===== src/rtl/mbist_fail_logger.sv =====
// MBIST fail logger: captures mismatching compares into a first-word-fall-through
// log FIFO, with sticky fail/overflow flags and a saturating mismatch counter.
module mbist_fail_logger #(
  parameter int wcount  = 256,
  parameter int wlength = 4,
  parameter int depth   = 8,
  parameter int cwidth  = 8
) (
  input  logic                      clk,
  input  logic                      rst,
  input  logic                      start,
  input  logic                      cmp_valid,
  input  logic [$clog2(wcount)-1:0] cmp_addr,
  input  logic [wlength-1:0]        cmp_exp,
  input  logic [wlength-1:0]        cmp_act,
  input  logic                      done,
  input  logic                      log_ready,
  output logic                      log_valid,
  output logic [$clog2(wcount)-1:0] log_addr,
  output logic [wlength-1:0]        log_syn,
  output logic                      fail,
  output logic                      overflow,
  output logic [cwidth-1:0]         fail_count,
  output logic                      busy
);

  localparam int aw = $clog2(wcount);
  localparam int pw = $clog2(depth);
  localparam int ew = aw + wlength;
  localparam logic [pw:0] full_cnt = (pw+1)'(depth);

  typedef enum logic [1:0] {
    IDLE  = 2'b00,
    ARMED = 2'b01,
    DONE  = 2'b10
  } state_t;

  state_t            state_r, state_s;
  logic [ew-1:0]     mem_r [depth];
  logic [pw-1:0]     wr_ptr_r, rd_ptr_r;
  logic [pw:0]       count_r;
  logic              fail_r, overflow_r;
  logic [cwidth-1:0] fail_count_r;
  logic              mismatch_s, pop_s, push_s, drop_s, full_s;
  logic [ew-1:0]     head_s;

  function automatic logic [wlength-1:0] syndrome(input logic [wlength-1:0] exp_v,
                                                  input logic [wlength-1:0] act_v);
    return exp_v ^ act_v;
  endfunction

  // State register
  always_ff @(posedge clk or negedge rst) begin
    if (!rst) state_r <= IDLE;
    else      state_r <= state_s;
  end

  // Next-state logic; start re-arms from any state and wins over done
  always_comb begin
    state_s = state_r;
    if (start) begin
      state_s = ARMED;
    end else begin
      case (state_r)
        IDLE:    state_s = IDLE;
        ARMED:   if (done) state_s = DONE; else state_s = ARMED;
        DONE:    state_s = DONE;
        default: state_s = IDLE;
      endcase
    end
  end

  // Event decode; a pop frees the slot so push and pop on a full FIFO both proceed
  always_comb begin
    full_s     = (count_r == full_cnt);
    mismatch_s = 1'b0;
    pop_s      = 1'b0;
    if (!start) begin
      mismatch_s = (state_r == ARMED) && cmp_valid && (cmp_exp != cmp_act);
      pop_s      = (count_r != {(pw+1){1'b0}}) && log_ready;
    end else begin
      mismatch_s = 1'b0;
      pop_s      = 1'b0;
    end
    push_s = mismatch_s && (!full_s || pop_s);
    drop_s = mismatch_s && full_s && !pop_s;
  end

  // Log storage; contents need no reset because the occupancy gates visibility
  always_ff @(posedge clk) begin
    if (push_s) mem_r[wr_ptr_r] <= {cmp_addr, syndrome(cmp_exp, cmp_act)};
  end

  // FIFO pointers, occupancy and sticky status
  always_ff @(posedge clk or negedge rst) begin
    if (!rst) begin
      wr_ptr_r     <= {pw{1'b0}};
      rd_ptr_r     <= {pw{1'b0}};
      count_r      <= {(pw+1){1'b0}};
      fail_r       <= 1'b0;
      overflow_r   <= 1'b0;
      fail_count_r <= {cwidth{1'b0}};
    end else if (start) begin
      wr_ptr_r     <= {pw{1'b0}};
      rd_ptr_r     <= {pw{1'b0}};
      count_r      <= {(pw+1){1'b0}};
      fail_r       <= 1'b0;
      overflow_r   <= 1'b0;
      fail_count_r <= {cwidth{1'b0}};
    end else begin
      if (push_s) wr_ptr_r <= wr_ptr_r + pw'(1);
      if (pop_s)  rd_ptr_r <= rd_ptr_r + pw'(1);
      case ({push_s, pop_s})
        2'b10:   count_r <= count_r + (pw+1)'(1);
        2'b01:   count_r <= count_r - (pw+1)'(1);
        default: count_r <= count_r;
      endcase
      if (mismatch_s) begin
        fail_r <= 1'b1;
        if (fail_count_r != {cwidth{1'b1}}) fail_count_r <= fail_count_r + cwidth'(1);
      end
      if (drop_s) overflow_r <= 1'b1;
    end
  end

  // Head entry presented only while the FIFO holds data
  always_comb begin
    head_s    = mem_r[rd_ptr_r];
    log_valid = (count_r != {(pw+1){1'b0}});
    if (log_valid) begin
      log_addr = head_s[ew-1:wlength];
      log_syn  = head_s[wlength-1:0];
    end else begin
      log_addr = {aw{1'b0}};
      log_syn  = {wlength{1'b0}};
    end
  end

  assign fail       = fail_r;
  assign overflow   = overflow_r;
  assign fail_count = fail_count_r;
  assign busy       = (state_r == ARMED);

endmodule


===== config.mk =====
export PLATFORM = asap7
export DESIGN_NAME = mbist_fail_logger
export DESIGN_NICKNAME = d
export VERILOG_FILES = /design/src/rtl/mbist_fail_logger.sv
export SDC_FILE = /design/constraint.sdc
export NUM_CORES = 1
export LEC_CHECK = 0
export BUFFER_PORTS_ARGS = -buffer_cell BUFx4_ASAP7_75t_R
export CORE_MARGIN = 2.5
export CORE_UTILIZATION = 31
export CORNER = WC
export CTS_BUF_LIST = BUFx8_ASAP7_75t_R
export CTS_CLUSTER_DIAMETER = 30
export CTS_CLUSTER_SIZE = 14
export DETAILED_ROUTE_END_ITERATION = 16
export GPL_TIMING_DRIVEN = 0
export PLACE_DENSITY = 0.55
export SLEW_MARGIN = 20
export SYNTH_ARGS = -nofsm -noshare
export SYNTH_HDL_FRONTEND = slang
export SYNTH_SLANG_ARGS = --single-unit

===== constraint.sdc =====
# times in ps, capacitances in fF
create_clock -name clk -period 1020 [get_ports clk]
set_clock_uncertainty 20 [all_clocks]
set_input_delay 204 -clock clk [delete_from_list [all_inputs] [get_ports clk]]
set_output_delay 204 -clock clk [all_outputs]
set_load 2 [all_outputs]

==> reports/qor.txt, run 1 <==
total of max-cap violations = 0
Rel. slew slack = 0.650
row cnt = 61
sequential area share after synthesis = 0.411
startpoint types = register
drt total wl = 2130 µm
yosys warns = 1
RSZ-0062 raised after global routing = false
simple-gate area share of the yosys netlist = 0.234
Worst Hold Class = reg -> reg
final period demand of the worst path = 791 ps
TritonCTS clock tree = done
most numerous cell in the Yosys netlist = NAND2x1
CP Launch Point = rd_ptr_r[0]
DP Area = 97.4 µm²
peak supply drop = 1.06 mV
Worst setup endpoint = log_addr[0]
Worst EP required = 796 ps
Max stage delay on crit path = 82 ps
Netlist cell types = 36
WL M2 = 918 µm
Switch Pwr = 0.129 mW
Slowest cell on crit path = BUFx2
final worst-path cycle share = 0.776
Sw Ratio = 0.334
Crit Reg-Reg Endpoint = count_r[2]
post-synth top area cell = DFFHQNx1
Primary FF master, synth = DFFHQNx1
vias per inst = 6.91
CTS max path bufs = 2
Post-CTS Hold Buffers = 0
combinational share of power = 0.394
Routed Antenna Nets = 0
GR Overflow Total = 0
Compound-Gate Fraction of Synth Area = 0.231
Max Clk Rate = 1260 MHz
drt drc = 0
xor/xnor cell area share of the yosys netlist = 0.0236
CP Class = reg -> out
worst-margin pin slew = 112 ps
HPWL Detailed = 1540 µm
Buffers on Ports = 44
main combinational cell family by area after synthesis = simple AND/OR/NAND/NOR gates
internal power = 0.256 mW
Mapped Cells = 699
routed length on M4 = 153 µm
CP max FO = 10
Place WS = 266 ps
Crit. End Element = output pin
max-slew violations = 0
1st-pass router iterations = 4
status = completed
first-pass GRT wire length = 3200 µm
1st-iter DRT viols = 157
PD cells = 3760 nW/µm²
Worst R2R Path Depth = 9
CTS Buf Count = 17
crit-path cells = BUFx2 -> BUFx2 -> BUFx2 -> NAND2x1 -> OA211x2 -> OR3x1 -> AND3x1 -> BUFx4
area share of the largest cell type after synthesis = 0.317
root buffer selected by CTS = BUFx8
vias in the first global route = 5,792
IO Count = 46
die area = 479 µm²
CTS sink cnt = 118
r2r setup slk = 450 ps
Syn Area/Cell = 0.127 µm²
core footprint = 277 µm²
Filler Cell Count = 1,383
setup TNS = 0 ps
Total Routing Usage GR = 0.0538
routed len/inst = 2.32 µm
Setup WS post-layout = 229 ps
largest net degree at the start of global routing = 23
routed wl M3 = 1000 µm
Ant. Diodes = 0
Clock Pin Slew Worst Setup and Hold Paths = 25 ps
initial core utilization = 0.319
Worst-Skew Late Latency = 91 ps
adder-cell share of the synthesized area = 0.00231
Clk pwr share = 0.268
most frequent CP cell = BUFx2
chip height = 21.9 µm
DIE WIDTH = 21.9 µm
post-route cell area = 103 µm²
H-tree Lvls = 4
Synth Register Bits = 118
synth top area cells = DFFHQNx1, NAND2x1, OA21x2
Static Leakage = 1300 nW
FFs w/ async S/R, synth = 0.186
post-CTS setup buffer count = 0
Power Total = 0.386 mW
synth cell count leaders = NAND2x1, DFFHQNx1, OA21x2
post-cts sizing count = 0
routability cong. = 0.531
area grow syn2layout = 16.1%
Synth Cell Area = 88.4 µm²
final net count = 806
Final Hold Viols = 0
setup violators final = 0
Flop pwr share = 0.338
routed via count = 6,343
Critical Path AT = 567 ps
share of post-route cells with drive strength above 1 = 0.392
Worst R2R Start = count_r[0]
[logic make-up after synthesis]
logic type / Yosys count
and+or+nand+nor: 228
adders and majority gates: 1
AOI/OAI and AO/OA: 195
DFF: 118
xor gates and xnor gates: 13
other: 1
buffers and inverters: 143
[power by group through the flow]
| stage | Clock [mW] | Combinational (mW) | Sequential [mW] |
|---|---|---|---|
| after floorplan | 0 | 0.115 | 0.133 |
| after global placement | 0 | 0.153 | 0.134 |
| after detailed placement | 0 | 0.154 | 0.134 |
| after CTS | 0.104 | 0.154 | 0.131 |
| after global routing | 0.109 | 0.160 | 0.131 |
| final | 0.103 | 0.152 | 0.130 |
[through the flow]
step                utilization  cells  hold WS (ps)
finish                    0.370    918          72.2
global route              0.370    918          75.7
CTS                       0.370    918          72.2
detailed placement        0.351    886          72.7
global placement          0.351    886          70.0
floorplan                     -    720          64.9
[sequential cells by signal, indices dropped and copies added, names as in the netlist]
signal	cells
count_r	4
fail	1
fail_count	8
mem_r	96
overflow	1
rd_ptr_r	3
state_r	2
wr_ptr_r	3
[worst min-delay path by stage]
stage | start | to | slack, ps | cells after the start
5_1_grt | fail_count[7] | fail_count[7] | 76 | 1
4_1_cts | fail_count[7] | fail_count[7] | 72 | 1
6_report | fail_count[7] | fail_count[7] | 72 | 1
3_3_place_gp | fail_count[7] | fail_count[7] | 70 | 1
2_1_floorplan | fail_count[7] | fail_count[7] | 65 | 1
3_5_place_dp | fail_count[7] | fail_count[7] | 73 | 1
[layer usage]
layer,part of all wire,global-route usage,vias to the layer above
M1,-,-,2489
M2,0.43,0.120,3590
M3,0.47,0.105,226
M4,0.072,0.0220,38
M5,0.023,0.0150,0
M6,0,0,0
M7,0,0,-
[area by class of cell]
| cell class | instances | area [µm²] | share of cell area |
|---|---|---|---|
| buffer | 58 | 4.93 | 0.0480 |
| clock buffer | 17 | 2.97 | 0.0290 |
| timing repair buffer | 44 | 4.49 | 0.0437 |
| multi-input combinational | 437 | 43.4 | 0.423 |
| tap | 122 | 3.56 | 0.0346 |
| tie | 22 | 0.962 | 0.00937 |
| inverter | 85 | 3.73 | 0.0363 |
| sequential | 118 | 36.3 | 0.354 |
| clock inverter | 15 | 2.32 | 0.0226 |
[worst max-delay path: cells and delay by family, from the launching register on]
kind	cells	cell delay, ps
AND/OR/NAND/NOR	3	97
flip-flops	1	81
buffers and inverters	4	232
AO/OA/AOI/OAI	1	61
[cell usage in the layout (no fill, tap or decap), types with 6 or more instances in the layout]
| master | instances |
|---|---|
| OR3x1 | 35 |
| XNOR2x2 | 9 |
| DFFASRHQNx1 | 22 |
| AOI21x1 | 7 |
| AND3x1 | 30 |
| AND2x2 | 14 |
| BUFx8 | 17 |
| BUFx2 | 40 |
| NOR2x1 | 6 |
| BUFx3 | 9 |
| INVx1 | 85 |
| AO21x1 | 44 |
| BUFx6f | 6 |
| DFFHQNx1 | 96 |
| NAND2x1 | 114 |
| TIEHIx1 | 22 |
| OA211x2 | 53 |
| BUFx4 | 44 |
| OA21x2 | 86 |
Note: power is estimated with default switching activity, not from simulation.
==> inputs of run 2 (changes only) <==
--- a/config.mk
+++ b/config.mk
@@ -5,6 +5,7 @@
 export SDC_FILE = /design/constraint.sdc
 export NUM_CORES = 1
 export LEC_CHECK = 0
+export ABC_AREA = 1
 export BUFFER_PORTS_ARGS = -buffer_cell BUFx4_ASAP7_75t_R
 export CORE_MARGIN = 2.5
 export CORE_UTILIZATION = 31
@@ -14,7 +15,7 @@
 export CTS_CLUSTER_SIZE = 14
 export DETAILED_ROUTE_END_ITERATION = 16
 export GPL_TIMING_DRIVEN = 0
-export PLACE_DENSITY = 0.55
+export PLACE_DENSITY = 0.56
 export SLEW_MARGIN = 20
 export SYNTH_ARGS = -nofsm -noshare
 export SYNTH_HDL_FRONTEND = slang
==> constraint.sdc (replaced) <==
# times in ps, capacitances in fF
create_clock -name clk -period 690 [get_ports clk]
set_clock_uncertainty 20 [all_clocks]
set_input_delay 138 -clock clk [delete_from_list [all_inputs] [get_ports clk]]
set_output_delay 138 -clock clk [all_outputs]
set_load 2 [all_outputs]
==> reports/qor.txt, run 2 <==
drt drc = 0
DIE WIDTH = 21.9 µm
initial core utilization = 0.319
Clock Pin Slew Worst Setup and Hold Paths = 25 ps
Syn Area/Cell = 0.132 µm²
vias in the first global route = 5,485
sequential area share after synthesis = 0.411
HPWL Detailed = 1520 µm
crit-path cells = BUFx2 -> NOR2x2 -> BUFx2 -> AO221x1 -> OA21x2 -> OA21x2 -> BUFx4
Rel. slew slack = 0.620
max reg flops = 96
Netlist cell types = 28
Total Routing Usage GR = 0.0532
most numerous cell in the Yosys netlist = DFFHQNx1
setup violators final = 0
root buffer selected by CTS = BUFx8
final net count = 776
TritonCTS clock tree = done
simple-gate area share of the yosys netlist = 0.165
post-CTS setup buffer count = 0
area share of the largest cell type after synthesis = 0.317
FFs w/ async S/R, synth = 0.186
largest net degree at the start of global routing = 23
Max Clk Rate = 1500 MHz
Max stage delay on crit path = 81 ps
yosys warns = 1
setup TNS = 0 ps
CP max FO = 10
Crit. End Element = output pin
area occupied by multi-input gates = 43.4 µm²
GR Overflow Total = 0
Ant. Diodes = 0
main combinational cell family by area after synthesis = compound AO/OA/AOI/OAI gates
Static Leakage = 1350 nW
xor/xnor cell area share of the yosys netlist = 0.0309
routability cong. = 0.537
worst-margin pin slew = 122 ps
CTS max path bufs = 2
H-tree Lvls = 4
area grow syn2layout = 15.8%
1st-iter DRT viols = 113
Filler Cell Count = 1,367
final period demand of the worst path = 665 ps
share of post-route cells with drive strength above 1 = 0.245
IO Count = 46
Sequential Area = 36.3 µm²
synth cell count leaders = DFFHQNx1, INVx1, NAND2x1
synth top area cells = DFFHQNx1, DFFASRHQNx1, OAI21x1
max-slew violations = 0
Worst Hold Class = in -> async
Biggest register = mem_r
CTS Buf Count = 17
drt total wl = 2080 µm
chip height = 21.9 µm
startpoint types = register
Worst EP required = 532 ps
post-synth top area cell = DFFHQNx1
PD cells = 4080 nW/µm²
Post-CTS Hold Buffers = 0
peak supply drop = 1.54 mV
CTS sink cnt = 118
first-pass GRT wire length = 3140 µm
Routed Antenna Nets = 0
die area = 479 µm²
vias per inst = 6.80
row cnt = 61
Critical Path AT = 507 ps
most common cell after layout, fill and taps aside = DFFHQNx1
routed via count = 6,034
Mapped Cells = 669
adder-cell share of the synthesized area = 0.00231
Synth Cell Area = 88.4 µm²
Synth Register Bits = 118
routed len/inst = 2.34 µm
Hold Slack = 38.9 ps
RSZ-0062 raised after global routing = false
commonest non-fill, non-tap cells in the layout = DFFHQNx1, INVx1, NAND2x1
total of max-cap violations = 0
core footprint = 277 µm²
1st-pass router iterations = 4
CP Class = reg -> out
Slowest cell on crit path = DFFASRHQNx1
final worst-path cycle share = 0.964
Buffers on Ports = 44
Final Hold Viols = 0
Compound-Gate Fraction of Synth Area = 0.292
Primary FF master, synth = DFFHQNx1
status = completed
Worst-Skew Late Latency = 91 ps
-- run 2: per-layer routing --
layer,vias up,wire length [µm],GRT usage
M1,2346,-,-
M2,3411,894,0.123
M3,239,970,0.102
M4,38,175,0.0219
M5,0,39,0.0122
M6,0,0,0
M7,-,0,0
-- run 2: cell families (layout without fill, tap and decap cells) --
family / after synthesis / in the layout
other: 1 / 22
buffers and inverters: 139 / 215
xor gates and xnor gates: 17 / 17
adders and majority gates: 1 / 1
AOI/OAI and AO/OA: 235 / 235
DFF: 118 / 118
and+or+nand+nor: 158 / 158
-- run 2: power by group --
part           switching, mW  internal [mW]
registers             0.0109          0.175
clock network         0.0729         0.0770
logic                 0.0407         0.0392
total                  0.124          0.292
-- run 2: worst paths after layout --
check | startpoint | end | slack (ps) | depth (start not counted)
max in group asynchronous | rst | rd_ptr_r[2] | 578 | 1
setup / recovery | rd_ptr_r[1] | log_syn[0] | 25 | 7
min in group clk | mem_r[4][5] | mem_r[4][5] | 58 | 1
setup reg to reg | count_r[0] | count_r[2] | 171 | 7
hold / removal | rst | fail_count[0] | 39 | 1
hold reg to reg | mem_r[4][5] | mem_r[4][5] | 58 | 1
-- run 2: metrics by stage --
stage	worst slack, ps	instance area, µm²	total power [mW]	util	instances
floorplan	136	89.3	0.253	-	690
global placement	42.9	97.3	0.272	0.352	856
detailed placement	40.0	97.3	0.273	0.352	856
CTS	2.44	102	0.419	0.370	888
global route	2.34	102	0.430	0.370	888
finish	24.6	102	0.417	0.370	888
-- run 2: critical path, delay by kind of cell, from the launching register on --
family | cells | cell delay [ps]
buf+inv | 3 | 165
compound gates | 3 | 122
flops | 1 | 81
simple gates | 1 | 45
-- run 2: what timing repair did --
item / in CTS / in global routing
gates resized for setup: 6 / 4
pin swaps: 0 / 0
setup endpoints to repair: 12 / 9
-- run 2: layout make-up --
class	instances	area share
inverter	96	0.0417
clock buffer	18	0.0308
multi-input combinational	411	0.424
sequential	118	0.355
tap	122	0.0348
tie	22	0.00940
buffer	43	0.0442
clock inverter	14	0.0161
timing repair buffer	44	0.0439
==> inputs of run 3 (changes only) <==
--- a/config.mk
+++ b/config.mk
@@ -15,7 +15,7 @@
 export CTS_CLUSTER_SIZE = 14
 export DETAILED_ROUTE_END_ITERATION = 16
 export GPL_TIMING_DRIVEN = 0
-export PLACE_DENSITY = 0.56
+export PLACE_DENSITY = 0.51
 export SLEW_MARGIN = 20
 export SYNTH_ARGS = -nofsm -noshare
 export SYNTH_HDL_FRONTEND = slang
==> reports/qor.txt, run 3 (synthesis results as in run 2) <==
status = completed
IO Count = 46
CTS max path bufs = 2
vias in the first global route = 5,701
Place WS = 32.4 ps
routed len/inst = 2.47 µm
root buffer selected by CTS = BUFx8
core footprint = 277 µm²
Buffers on Ports = 44
total of max-cap violations = 0
combinational share of power = 0.195
Flop pwr share = 0.448
peak supply drop = 1.21 mV
Clk pwr share = 0.356
Rel. slew slack = 0.560
Max Clk Rate = 1500 MHz
Ant. Diodes = 0
Static Leakage = 1350 nW
Critical Path AT = 508 ps
routed via count = 6,058
H-tree Lvls = 4
row cnt = 61
largest net degree at the start of global routing = 23
Worst EP required = 532 ps
first-pass GRT wire length = 3240 µm
Clock Pin Slew Worst Setup and Hold Paths = 22 ps
share of post-route cells with drive strength above 1 = 0.247
Worst-Skew Late Latency = 91 ps
setup violators final = 0
Switch Pwr = 0.119 mW
area grow syn2layout = 15.5%
drt drc = 0
Setup WS post-layout = 23.7 ps
commonest non-fill, non-tap cells in the layout = DFFHQNx1, INVx1, NAND2x1
chip height = 21.9 µm
TritonCTS clock tree = done
Sw Ratio = 0.285
Total Routing Usage GR = 0.0551
final worst-path cycle share = 0.966
PD cells = 4090 nW/µm²
worst-margin pin slew = 141 ps
startpoint types = register
CTS sink cnt = 118
DIE WIDTH = 21.9 µm
CP max FO = 10
routability cong. = 0.543
HPWL Detailed = 1630 µm
Final Hold Viols = 0
Crit. End Element = output pin
1st-pass router iterations = 4
GR Overflow Total = 0
fin util = 0.369
non-filler cells in the finished layout = 888
most common cell after layout, fill and taps aside = DFFHQNx1
vias per inst = 6.82
CP Class = reg -> out
max reg flops = 96
CTS Buf Count = 17
Worst Hold Class = in -> async
RSZ-0062 raised after global routing = false
Routed Antenna Nets = 0
initial core utilization = 0.319
final period demand of the worst path = 666 ps
max-slew violations = 0
final net count = 776
Biggest register = mem_r
Power Total = 0.417 mW
dpl cells = 856
drt total wl = 2190 µm
internal power = 0.297 mW
die area = 479 µm²
1st-iter DRT viols = 189
[run 3: cell types whose count changed in the layout (fill, tap and decap cells not counted), moves of 2 or more]
| cell | change |
|---|---|
| INVx4 | -3 |
| BUFx8 | +2 |
| CKINVDCx5p33 | -2 |
| INVx3 | +4 |
[run 3: worst max-delay path, stage by stage, from the launching register on]
cell and delay, ps:
DFFASRHQNx1 90, BUFx4f 48, INVx4 27, NOR2x2 29
BUFx3 48, AO221x1 56, OA21x2 44, OA21x2 29
BUFx4 42
[run 3: metrics by stage]
stage / hold slack [ps] / area (µm²) / TNS (ps)
2_1_floorplan: 55.4 / 89.3 / 0
4_1_cts: 37.8 / 102 / -3.12
5_1_grt: 37.1 / 102 / 0
6_report: 39.1 / 102 / 0
3_5_place_dp: 58.1 / 97.3 / 0
3_3_place_gp: 57.4 / 97.3 / 0
[run 3: final cells by class]
cell class,count,area [µm²]
tap,122,3.56
timing repair buffer,44,4.49
clock buffer,20,3.50
inverter,96,4.27
sequential,118,36.3
buffer,43,4.55
fill,1322,175
multi-input combinational,411,43.4
tie,22,0.962
clock inverter,12,0.933
[run 3: final timing paths]
kind	start	endpoint	slack [ps]	depth (start not counted)
setup / recovery	rd_ptr_r[0]	log_addr[4]	24	8
hold / removal	rst	fail_count[0]	39	1
setup reg to reg	count_r[0]	count_r[2]	164	7
hold reg to reg	mem_r[4][5]	mem_r[4][5]	58	1
max in group asynchronous	rst	rd_ptr_r[2]	580	1
min in group clk	mem_r[4][5]	mem_r[4][5]	58	1
[run 3: what timing repair did]
item | CTS | global route
endpoints found under the setup margin | 12 | 9
gates cloned | 0 | 0
gates resized for setup | 5 | 6
pin swaps | 0 | 0
hold buffers | 0 | 0
setup buffers | 0 | 0
[run 3: per-layer routing]
| metal | vias up | GRT usage | wire length, µm | part of all wire |
|---|---|---|---|---|
| M1 | 2346 | - | - | - |
| M2 | 3367 | 0.120 | 888 | 0.41 |
| M3 | 303 | 0.110 | 1050 | 0.48 |
| M4 | 42 | 0.0242 | 189 | 0.086 |
| M5 | 0 | 0.0146 | 63 | 0.029 |
| M6 | 0 | 0 | 0 | 0 |
| M7 | - | 0 | 0 | 0 |
[run 3: power groups by stage]
stage                     clock (mW)  combinational (mW)  sequential (mW)
after floorplan                    0              0.0632            0.190
after global placement             0              0.0812            0.192
after detailed placement           0              0.0819            0.192
after CTS                      0.151              0.0824            0.187
after global routing           0.157              0.0863            0.188
final                          0.149              0.0816            0.187
